===== src/rtl/asmd_counter_ctrl_param.sv =====
`default_nettype none
// ============================================================================
// Module   : asmd_counter_ctrl_param
// Purpose  : Parametrised ASMD controller plus datapath.
//            A start in idle clears counter A and flag F. The block then counts
//            A up and samples A[E_BIT] into E on each count cycle. Counting
//            stops when A[E_BIT] and A[STOP_BIT] are both set. F is then set
//            and done pulses for one cycle. Abort cancels a run and returns
//            the block to idle.
// Ports    : clk        in   1      rising-edge clock
//            rst        in   1      asynchronous reset, active-high
//            start      in   1      begin a run (sampled only in S_IDLE)
//            abort      in   1      cancel a run (wins over start)
//            A          out  WIDTH  counter register
//            E          out  1      flag register, loaded from A[E_BIT]
//            F          out  1      finished flag register
//            busy       out  1      state != S_IDLE
//            done       out  1      1 while state == S_FIN
//            state      out  2      current state (debug)
//            next_state out  2      combinational next state (debug)
// Revision : 1.0 - initial release
// ============================================================================
module asmd_counter_ctrl_param #(
  parameter int WIDTH    = 4,
  parameter int E_BIT    = 2,
  parameter int STOP_BIT = 3
) (
  input  logic             clk,
  input  logic             rst,
  input  logic             start,
  input  logic             abort,
  output logic [WIDTH-1:0] A,
  output logic             E,
  output logic             F,
  output logic             busy,
  output logic             done,
  output logic [1:0]       state,
  output logic [1:0]       next_state
);

  // --------------------------------------------------------------------------
  // Parameter sanity: a bad bit index must stop elaboration instead of
  // silently selecting a nonexistent counter bit.
  // --------------------------------------------------------------------------
  generate
    if (WIDTH < 2) begin : g_bad_width
      $error("asmd_counter_ctrl_param: WIDTH must be >= 2");
    end
    if ((E_BIT < 0) || (E_BIT >= WIDTH)) begin : g_bad_e_bit
      $error("asmd_counter_ctrl_param: E_BIT out of range");
    end
    if ((STOP_BIT < 0) || (STOP_BIT >= WIDTH)) begin : g_bad_stop_bit
      $error("asmd_counter_ctrl_param: STOP_BIT out of range");
    end
  endgenerate

  // 2'b10 is deliberately left unused; the state logic steers it back to idle.
  typedef enum logic [1:0] {
    S_IDLE = 2'b00,
    S_CNT  = 2'b01,
    S_FIN  = 2'b11
  } state_t;

  localparam logic [WIDTH-1:0] C_A_ZERO = '0;
  localparam logic [WIDTH-1:0] C_A_ONE  = {{(WIDTH-1){1'b0}}, 1'b1};

  state_t           state_q, state_d;
  logic [WIDTH-1:0] a_q, a_d;
  logic             e_q, e_d;
  logic             f_q, f_d;

  // The stop test uses the current (pre-increment) value of A. Because
  // all-ones A always satisfies it, A can never wrap inside a run.
  logic             stop_hit;
  assign stop_hit = a_q[E_BIT] & a_q[STOP_BIT];

  // --------------------------------------------------------------------------
  // State and datapath registers
  // --------------------------------------------------------------------------
  always_ff @(posedge clk or posedge rst) begin
    if (rst) begin
      state_q <= S_IDLE;
      a_q     <= C_A_ZERO;
      e_q     <= 1'b0;
      f_q     <= 1'b0;
    end else begin
      state_q <= state_d;
      a_q     <= a_d;
      e_q     <= e_d;
      f_q     <= f_d;
    end
  end

  // --------------------------------------------------------------------------
  // Next-state and register-transfer logic. Every register holds by default.
  // --------------------------------------------------------------------------
  always_comb begin
    state_d = state_q;
    a_d     = a_q;
    e_d     = e_q;
    f_d     = f_q;

    case (state_q)
      S_IDLE: begin
        // Abort has priority, so a simultaneous start is dropped.
        if (!abort && start) begin
          a_d     = C_A_ZERO;
          f_d     = 1'b0;
          state_d = S_CNT;
        end
      end

      S_CNT: begin
        if (abort) begin
          state_d = S_IDLE;
        end else begin
          a_d     = a_q + C_A_ONE;
          e_d     = a_q[E_BIT];
          state_d = stop_hit ? S_FIN : S_CNT;
        end
      end

      S_FIN: begin
        f_d     = 1'b1;
        state_d = S_IDLE;
      end

      default: begin
        state_d = S_IDLE;
      end
    endcase
  end

  // --------------------------------------------------------------------------
  // Outputs
  // --------------------------------------------------------------------------
  assign A          = a_q;
  assign E          = e_q;
  assign F          = f_q;
  assign busy       = (state_q != S_IDLE);
  assign done       = (state_q == S_FIN);
  assign state      = state_q;
  assign next_state = state_d;

endmodule
`default_nettype wire


===== config.mk =====
export PLATFORM = ihp-sg13g2
export DESIGN_NAME = asmd_counter_ctrl_param
export DESIGN_NICKNAME = d
export VERILOG_FILES = /design/src/rtl/asmd_counter_ctrl_param.sv
export SDC_FILE = /design/constraint.sdc
export NUM_CORES = 1
export LEC_CHECK = 0
export ABC_AREA = 1
export BUFFER_PORTS_ARGS = -buffer_cell sg13g2_buf_2
export CAP_MARGIN = 20
export CORE_AREA = 22 22 85 88
export DETAILED_ROUTE_END_ITERATION = 6
export DIE_AREA = 0 0 107 110
export PLACE_DENSITY = 0.38
export SKIP_LAST_GASP = 1
export SYNTH_ARGS = -nofsm -noshare
export SYNTH_HDL_FRONTEND = slang
export SYNTH_SLANG_ARGS = --single-unit
export TNS_END_PERCENT = 20

===== constraint.sdc =====
create_clock -name clk -period 0.8 [get_ports clk]
set_input_delay 0.08 -clock clk [delete_from_list [all_inputs] [get_ports clk]]
set_output_delay 0.08 -clock clk [all_outputs]
set_load 0.03 [all_outputs]

==> results.md, run 1 <==
* Nets at 80
* Pin count of the biggest net entering global routing at 9
* Cts bufs inserted at 3
* Worst slew pin tran at 248 ps
* WP data required at 720 ps
* Leak Pwr at 193 nW
* Antenna viol nets, final at 0
* Total grt overflow at 0
* Peak VDD IR at 16.9 mV
* Quantity of I/O buffers inserted on ports at 15
* CP Max Fanout at 5
* Layout cell share with drive strength beyond 1 at 34.7%
* Setup-failing EPs final at 4
* GRT Util Overall at 2.10%
* DR iter-0 viols at 19
* Max clock buf depth at 2
* Drt wl/cell at 21.3 µm
* Sequential Area at 396 µm²
* YS warnings at 1
* Reg2reg start: state[1]
* Hold Path Class: in2reg
* Initial DRT Pass Iterations at 4
* Skew final at 2.78 ps
* Worst setup EP type: output port
* Antenna violations before repair at 0
* I/O Pins at 16
* Complex-gate fraction of the synthesized area at 11.4%
* Worst setup SP type: flip-flop
* HP Start: abort
* Syn Area/Cell at 15.9 µm²
* Synth unique cells at 13
* Largest family of logic cells by synthesized area: simple AND/OR/NAND/NOR gates
* Final Max Tran Viols at 0
* Failing checks: negative setup slack
* Slew HR at 90.1%
* Vias in the first global route at 420
* DRC errors left at 0
* Register share of total power at 57.2%
* Slowest stage delay, CP at 220 ps
* Mapped cell area at 668 µm²
* Clock slew at reported path FFs at 50 ps
* Core Footprint at 4040 µm²
* Max-cap check violation count at 0
* Sw Ratio at 30.5%
* Int Power at 0.000931 W
* Clock root buffer: buf_2
* Power Density at 1370 nW/µm²
* Worst path bufs/invs at 2
* Starting Density at 16.5%
* Area grow syn2layout at 45.9%
* Sink Count at 8
* Setup CP Type: reg2out
* Setup tns final at -73.2 ps
* Comb pwr share at 28.9%
* Diodes inserted at 0
* Fin area at 974 µm²
* Row Count at 17
* Routability cong. at 0.495
* Final Hold Vio Count at 0
* CP startpoint: state[0]
* Drt total wl at 1600 µm
* FMAX at 1.21 GHz
* Die height at 110 µm
* First-pass GRT wire length at 2480 µm
* CTS tree: done
* Syn Nets at 46
* Clk pwr share at 13.9%
* Multi-input logic area at 240 µm²
* Register area share after synthesis at 58.7%
* Area share of and/or/nand/nor cells after synthesis at 22.8%
* #FFs+latches synth at 8
* Vias per inst at 4.93
* Mux share of post-synthesis cell area at 0%
* Run status: complete, but fails checks
* Final worst-path setup slack at -24.7 ps
* Tap Cells at 0
* Post-Syn Instances at 42
* CP cell instances: inv_1 > nor3_2 > and3_1 > buf_8
* Unrepaired setup endpoints after global routing: yes
* DIE AREA at 11800 µm²
* Placed instance area at 836 µm²
* Post-DP HPWL at 1220 µm
* Die Wd at 107 µm
* Htree depth at 1
* Via count at 370
* Clock network latency to the later pin of the worst-skew pair at 160 ps
* Crit path max-delay family: simple AND/OR/NAND/NOR gates
* XOR/XNOR Fraction of Synth Area at 0%
* Filler cell count in the final layout at 302
* Worst EP arrival at 740 ps
* Final worst path period need at 825 ps
* Final worst-path cycle share at 103%
* Sw Pwr at 0.000408 W
* Pins over their fanout limit at 0
* Slowest cell on crit path: dfrbpq_2
synth_stat cells:
cell	number	area share, %
nand2_1	4	4.3
a21o_1	1	1.9
and3_1	1	1.9
nand3_1	3	4.1
inv_2	2	2.2
inv_1	6	4.9
nor2_1	6	6.5
nand2_2	2	3.3
nor3_1	1	1.4
dfrbpq_1	8	59
a21oi_1	4	5.4
o21ai_1	3	4.1
nand2b_1	1	1.4
cell type report:
cell class / instances / share of cell area, %
Multi-Input combinational cell: 26 / 24.6
Inverter: 8 / 4.84
Timing Repair Buffer: 29 / 26.4
Clock buffer: 4 / 3.54
Sequential cell: 8 / 40.6
routing by layer:
layer / up-vias / routed length, µm / track usage (%) / part of all wire, %
Metal4: 0 / 1 / 0 / 0.062
Metal1: 204 / - / - / -
Metal2: 164 / 671 / 3.76 / 42
Metal3: 2 / 928 / 4.52 / 58
Metal5: - / 0 / 0 / 0
tightest hold or removal path, cell delays in order:
cell    delay [ps]
buf_2           70
nor3_2          40
and3_1          90
metrics by stage:
step | utilization [%] | power (W) | hold WS [ps] | setup WS, ps | instances
2_1_floorplan | - | 0.000985 | 235 | -19.5 | 42
3_3_place_gp | 20.7 | 0.00115 | 282 | 33.2 | 61
3_5_place_dp | 20.7 | 0.00115 | 283 | 37.6 | 61
4_1_cts | 23.0 | 0.00134 | 171 | -35.6 | 69
5_1_grt | 24.1 | 0.00142 | 177 | -96.1 | 75
6_report | 24.1 | 0.00134 | 171 | -24.7 | 75
repair_timing:
action                                  CTS  global route
hold buffers                              0             0
setup buffers                             4             6
resized for setup                         5             0
pin swaps                                 1             1
endpoints found under the setup margin    2             6
state kept, by name, indices dropped and copies added (netlist names):
signal	flops
E	1
F	1
state	2
A	4
power groups by stage:
stage,Sequential (W),Clock (W),Combinational (W)
4_1_cts,0.000767,0.000190,0.000387
5_1_grt,0.000777,0.000208,0.000430
3_5_place_dp,0.000776,0,0.000374
2_1_floorplan,0.000874,0,0.000112
6_report,0.000765,0.000186,0.000387
3_3_place_gp,0.000774,0,0.000379
layout by cell type, fill, tap and decap left out, drive strengths merged:
cell | Yosys | layout
nor3 | 1 | 1
nand2 | 6 | 6
nand2b | 1 | 1
a21oi | 4 | 4
buf | 0 | 33
o21ai | 3 | 3
inv | 8 | 8
nand3 | 3 | 3
nor2 | 6 | 6
dfrbpq | 8 | 8
and3 | 1 | 1
a21o | 1 | 1
cells by family (layout without fill, tap and decap cells):
kind of cell    count (synthesis)  after routing
compound gates                  8              8
buf+inv                         8             41
flops                           8              8
simple gates                   18             18
final timing paths:
path,endpoint,slack [ps],cells after the start
setup / recovery,next_state[1],-20,4
hold / removal,state[1],170,3
setup reg to reg,E,-10,6
hold reg to reg,E,300,2
max in group asynchronous,F,450,2
min in group asynchronous,A[0],330,2
No activity file was read; power rests on OpenSTA's default activity.
==> run 2, diff against run 1 <==
--- a/config.mk
+++ b/config.mk
@@ -8,7 +8,7 @@
 export ABC_AREA = 1
-export BUFFER_PORTS_ARGS = -buffer_cell sg13g2_buf_2
+export BUFFER_PORTS_ARGS = -buffer_cell sg13g2_buf_4
 export CAP_MARGIN = 20
-export CORE_AREA = 22 22 85 88
+export CORE_AREA = 25 25 88 91
 export DETAILED_ROUTE_END_ITERATION = 6
-export DIE_AREA = 0 0 107 110
+export DIE_AREA = 0 0 113 116
 export PLACE_DENSITY = 0.38
==> constraint.sdc (replaced) <==
create_clock -name clk -period 0.8 [get_ports clk]
set_input_delay 0.2 -clock clk [delete_from_list [all_inputs] [get_ports clk]]
set_output_delay 0.2 -clock clk [all_outputs]
set_load 0.03 [all_outputs]
==> results.md, run 2 (synthesized netlist as in run 1, its figures left out) <==
* Run status: complete, but fails checks
* Failing checks: negative setup slack
* Die height at 116 µm
* Clock network latency to the later pin of the worst-skew pair at 150 ps
* Final worst path period need at 915 ps
* Slowest cell on crit path: dfrbpq_2
* Nets at 76
* Final Max Tran Viols at 0
* R2R Path End: A[2]
* CTS Hold Buffers Added at 0
* Max FFs per register at 4
* GRT Util Overall at 1.82%
* Crit path depth at 4
* CP Max Fanout at 3
* Power Density at 1350 nW/µm²
* Row Count at 17
* CP startpoint: state[0]
* Area grow syn2layout at 53.5%
* Quantity of I/O buffers inserted on ports at 15
* Leak Pwr at 192 nW
* Total grt overflow at 0
* Worst reg2reg setup slack at -80 ps
* Drt total wl at 1580 µm
* Via count at 342
* Cts bufs inserted at 3
* Antenna viol nets, final at 0
* Final worst-path cycle share at 114%
* CTS tree: done
* Clock root buffer: buf_2
* Sink Count at 8
* Htree depth at 1
* Setup-failing EPs final at 8
* Final worst-path setup slack at -115 ps
* Max clock buf depth at 2
* Post-DP HPWL at 1300 µm
* Core Footprint at 4010 µm²
* DRC errors left at 0
* Fin cells at 71
* Unrepaired setup endpoints after global routing: yes
* Layout cell share with drive strength beyond 1 at 39.4%
* Dpl cells at 66
* Clock slew at reported path FFs at 50 ps
* Starting Density at 16.7%
* Pins over their fanout limit at 0
* I/O Pins at 16
* Setup crit end: next_state[1]
* Vias per inst at 4.82
* Initial DRT Pass Iterations at 3
* Skew final at 7.23 ps
* DIE AREA at 13100 µm²
* Die Wd at 113 µm
* Slowest stage delay, CP at 200 ps
* Worst path bufs/invs at 2
* Leading cell type in the layout, fill and taps excluded: buf_4
* Worst EP arrival at 710 ps
* Routability cong. at 0.505
* Final Hold Vio Count at 0
* Tap Cells at 0
* WP data required at 600 ps
* Setup CP Type: reg2out
* Worst slew pin tran at 230 ps
* FMAX at 1.09 GHz
* First-pass GRT wire length at 2430 µm
* Peak VDD IR at 8.13 mV
* Worst setup SP type: flip-flop
* CP cell instances: inv_2 > nor3_2 > and3_2 > buf_8
* Vias in the first global route at 401
* Reg2reg start: state[0]
* Hold Path Class: in2reg
* Most frequent cells in the layout: buf_4, buf_1, dfrbpq_1, nor2_1
* Fin util at 25.6%
* Antenna violations before repair at 0
* Worst setup EP type: output port
* Filler cell count in the final layout at 283
* Slew HR at 90.8%
* Pin count of the biggest net entering global routing at 9
* Diodes inserted at 0
* Drt wl/cell at 22.3 µm
* Max-cap check violation count at 0
* Reg2reg path depth at 7
* DR iter-0 viols at 16
* Crit path max-delay family: simple AND/OR/NAND/NOR gates
[run 2: changes by cell type in the layout (fill, tap and decap cells not counted)]
| cell | change |
|---|---|
| buf_8 | +1 |
| buf_4 | +12 |
| and3_2 | +1 |
| and3_1 | -1 |
| buf_2 | -13 |
| inv_1 | -2 |
| nor2_2 | -1 |
| buf_1 | -4 |
| nor2_1 | +1 |
| inv_2 | +2 |
[run 2: tightest hold or removal path, delay by kind of cell]
kind          cells  cell delay [ps]
buf+inv           1               70
simple gates      2              130
[run 2: what timing repair did]
action | CTS | global route
setup buffers | 1 | 0
gates resized for setup | 3 | 2
endpoints found under the setup margin | 6 | 12
pin swaps | 3 | 1
[run 2: routing by layer]
layer | routed length [µm] | global-route usage, % | vias to the layer above
Metal1 | - | - | 199
Metal2 | 646 | 3.13 | 143
Metal3 | 938 | 4.03 | 0
Metal4 | 0 | 0 | 0
Metal5 | 0 | 0 | -
[run 2: area by class of cell]
cell class | instances | area [µm²] | share of cell area, %
clock buffers | 4 | 34.5 | 3.36
inverters | 8 | 50.8 | 4.96
multi-input cells | 26 | 236 | 23.0
flip-flops and latches | 8 | 396 | 38.6
repair buffers | 25 | 308 | 30.1
[run 2: stage by stage]
stage	hold slack (ps)	TNS [ps]	total power [W]	worst slack [ps]	instance area [µm²]
5_1_grt	292	-1080	0.00146	-171	1030
6_report	291	-468	0.00138	-115	1030
3_5_place_dp	292	-158	0.00122	-87.4	954
2_1_floorplan	355	-72.6	0.000985	-19.5	671
3_3_place_gp	291	-174	0.00123	-83.7	954
4_1_cts	286	-658	0.00141	-138	1010
[run 2: report_power, final]
part / internal, W / switching, W / total, W
sequential: 0.000701 / 0.0000567 / 0.000758
combinational: 0.000193 / 0.000252 / 0.000445
clock: 0.0000881 / 0.0000895 / 0.000178
total: 0.000982 / 0.000398 / 0.00138
[run 2: how the worst min path moves through the flow]
stage / slack, ps / from / endpoint / depth (start not counted)
finish: 290 / abort / state[1] / 3
global route: 290 / abort / state[1] / 3
CTS: 290 / abort / state[1] / 3
detailed placement: 290 / E / E / 2
global placement: 290 / E / E / 2
floorplan: 360 / abort / A[0] / 3
==> run 3, diff against run 2 <==
- CTS_BUF_LIST: default -> sg13g2_buf_4 sg13g2_buf_8
==> results.md, run 3 (synthesized netlist as in run 1, its figures left out) <==
* WP data required at 600 ps
* Via count at 342
* Antenna violations before repair at 0
* Final Hold Vio Count at 0
* Routed length on Metal3 at 942 µm
* Fin cells at 71
* Tap Cells at 0
* DRC errors left at 0
* Skew final at 5.79 ps
* Slowest stage delay, CP at 190 ps
* Reg2reg path depth at 7
* DR iter-0 viols at 13
* Metal2 Wirelength at 645 µm
* Initial DRT Pass Iterations at 3
* Run status: complete, but fails checks
* Most frequent cells in the layout: buf_4, buf_1, dfrbpq_1, nor2_1, inv_1
* Die Wd at 113 µm
* Peak VDD IR at 5.77 mV
* Die height at 116 µm
* Antenna viol nets, final at 0
* Max FFs per register at 4
* Unrepaired setup endpoints after global routing: yes
* R2R Path End: A[2]
* Setup crit end: next_state[1]
* Post-DP HPWL at 1300 µm
* Nets at 76
* Slowest cell on crit path: dfrbpq_2
* GRT Util Overall at 1.82%
* Setup-failing EPs final at 9
* Setup tns final at -535 ps
* Final worst-path setup slack at -120 ps
* DIE AREA at 13100 µm²
* Starting Density at 16.7%
* Clock root buffer: buf_4
* Pin count of the biggest net entering global routing at 9
* Metal4 WL at 0 µm
* Worst setup EP type: output port
* Clock network latency to the later pin of the worst-skew pair at 170 ps
* FMAX at 1.09 GHz
* Area grow syn2layout at 55.7%
* Max clock buf depth at 2
* Sink Count at 8
* CP cell instances: inv_2 > nor3_2 > and3_2 > buf_8
* Slew HR at 90.9%
* Drt total wl at 1590 µm
* Comb pwr share at 30.9%
* CTS tree: done
* Clk pwr share at 16.5%
* Final Max Tran Viols at 0
* Routability cong. at 0.505
* Cts bufs inserted at 3
* Worst EP arrival at 720 ps
* Layout cell share with drive strength beyond 1 at 39.4%
* CTS Hold Buffers Added at 0
* I/O Pins at 16
* Hold Path Class: in2reg
* Worst reg2reg setup slack at -90 ps
* First-pass GRT wire length at 2430 µm
* Pre-CTS setup slack at -87.4 ps
* Final worst path period need at 920 ps
* Clock slew at reported path FFs at 30 ps
* Dpl cells at 66
* Leak Pwr at 191 nW
* Sw Pwr at 0.000407 W
* CP startpoint: state[0]
* Power Density at 1390 nW/µm²
* Failing checks: negative setup slack
* Htree depth at 1
* Quantity of I/O buffers inserted on ports at 15
* Fin util at 25.9%
* Vias in the first global route at 401
* CP Max Fanout at 3
* Max-cap check violation count at 0
* Total grt overflow at 0
* Setup CP Type: reg2out
* Worst setup SP type: flip-flop
* Final worst-path cycle share at 115%
* Reg2reg start: state[0]
* Register share of total power at 52.6%
* Drt wl/cell at 22.4 µm
* Leading cell type in the layout, fill and taps excluded: buf_4
* Vias per inst at 4.82
* Sw Ratio at 28.2%
* Diodes inserted at 0
* Core Footprint at 4010 µm²
* Row Count at 17
* Worst slew pin tran at 229 ps
* Pins over their fanout limit at 0
* Int Power at 0.00104 W
==> run 3: cell types whose count changed in the layout (fill, tap and decap cells not counted) <==
cell / change
inv_1: +1
buf_4: +3
buf_2: -3
buf_1: -1
==> run 3: repair_timing <==
item	in CTS	in global routing
gates cloned	0	0
endpoints found under the setup margin	6	11
setup buffers	1	0
pin swaps	3	1
endpoints found under the hold margin	0	0
resized for setup	3	2
==> run 3: how the worst min path moves through the flow <==
stage	startpoint	to	slack, ps	cells after the start
floorplan	abort	A[0]	360	3
global placement	E	E	290	2
detailed placement	E	E	290	2
CTS	abort	state[1]	280	3
global route	abort	state[1]	290	3
finish	abort	state[1]	280	3
==> run 3: routing by layer <==
layer | vias to the layer above | GRT usage, % | share of wire (%)
Metal1 | 200 | - | -
Metal2 | 142 | 3.13 | 41
Metal3 | 0 | 4.03 | 59
Metal4 | 0 | 0 | 0
Metal5 | - | 0 | 0
==> run 3: stage by stage <==
step	hold WS, ps	area, µm²	total power, W
after floorplan	355	671	0.000985
after global placement	291	954	0.00123
after detailed placement	292	954	0.00122
after CTS	279	1030	0.00147
after global routing	287	1040	0.00152
final	280	1040	0.00144
==> run 3: area by class of cell <==
class / instances / area [µm²]
fill: 283 / 2970
sequential: 8 / 396
timing repair buffer: 25 / 308
multi-input combinational: 26 / 236
inverter: 8 / 50.8
clock buffer: 3 / 43.5
clock inverter: 1 / 5.44
==> run 3: power groups by stage <==
stage	clock network, W	logic, W	registers, W
after CTS	0.000244	0.000461	0.000761
after global placement	0	0.000454	0.000771
after detailed placement	0	0.000455	0.000767
after global routing	0.000259	0.000490	0.000772
final	0.000239	0.000446	0.000759
after floorplan	0	0.000112	0.000874
==> run 3: worst max-delay path: cells and delay by family, from the launching register on <==
family | cells | cell delay, ps
AND/OR/NAND/NOR | 2 | 250
flip-flops | 1 | 190
buffers and inverters | 2 | 110
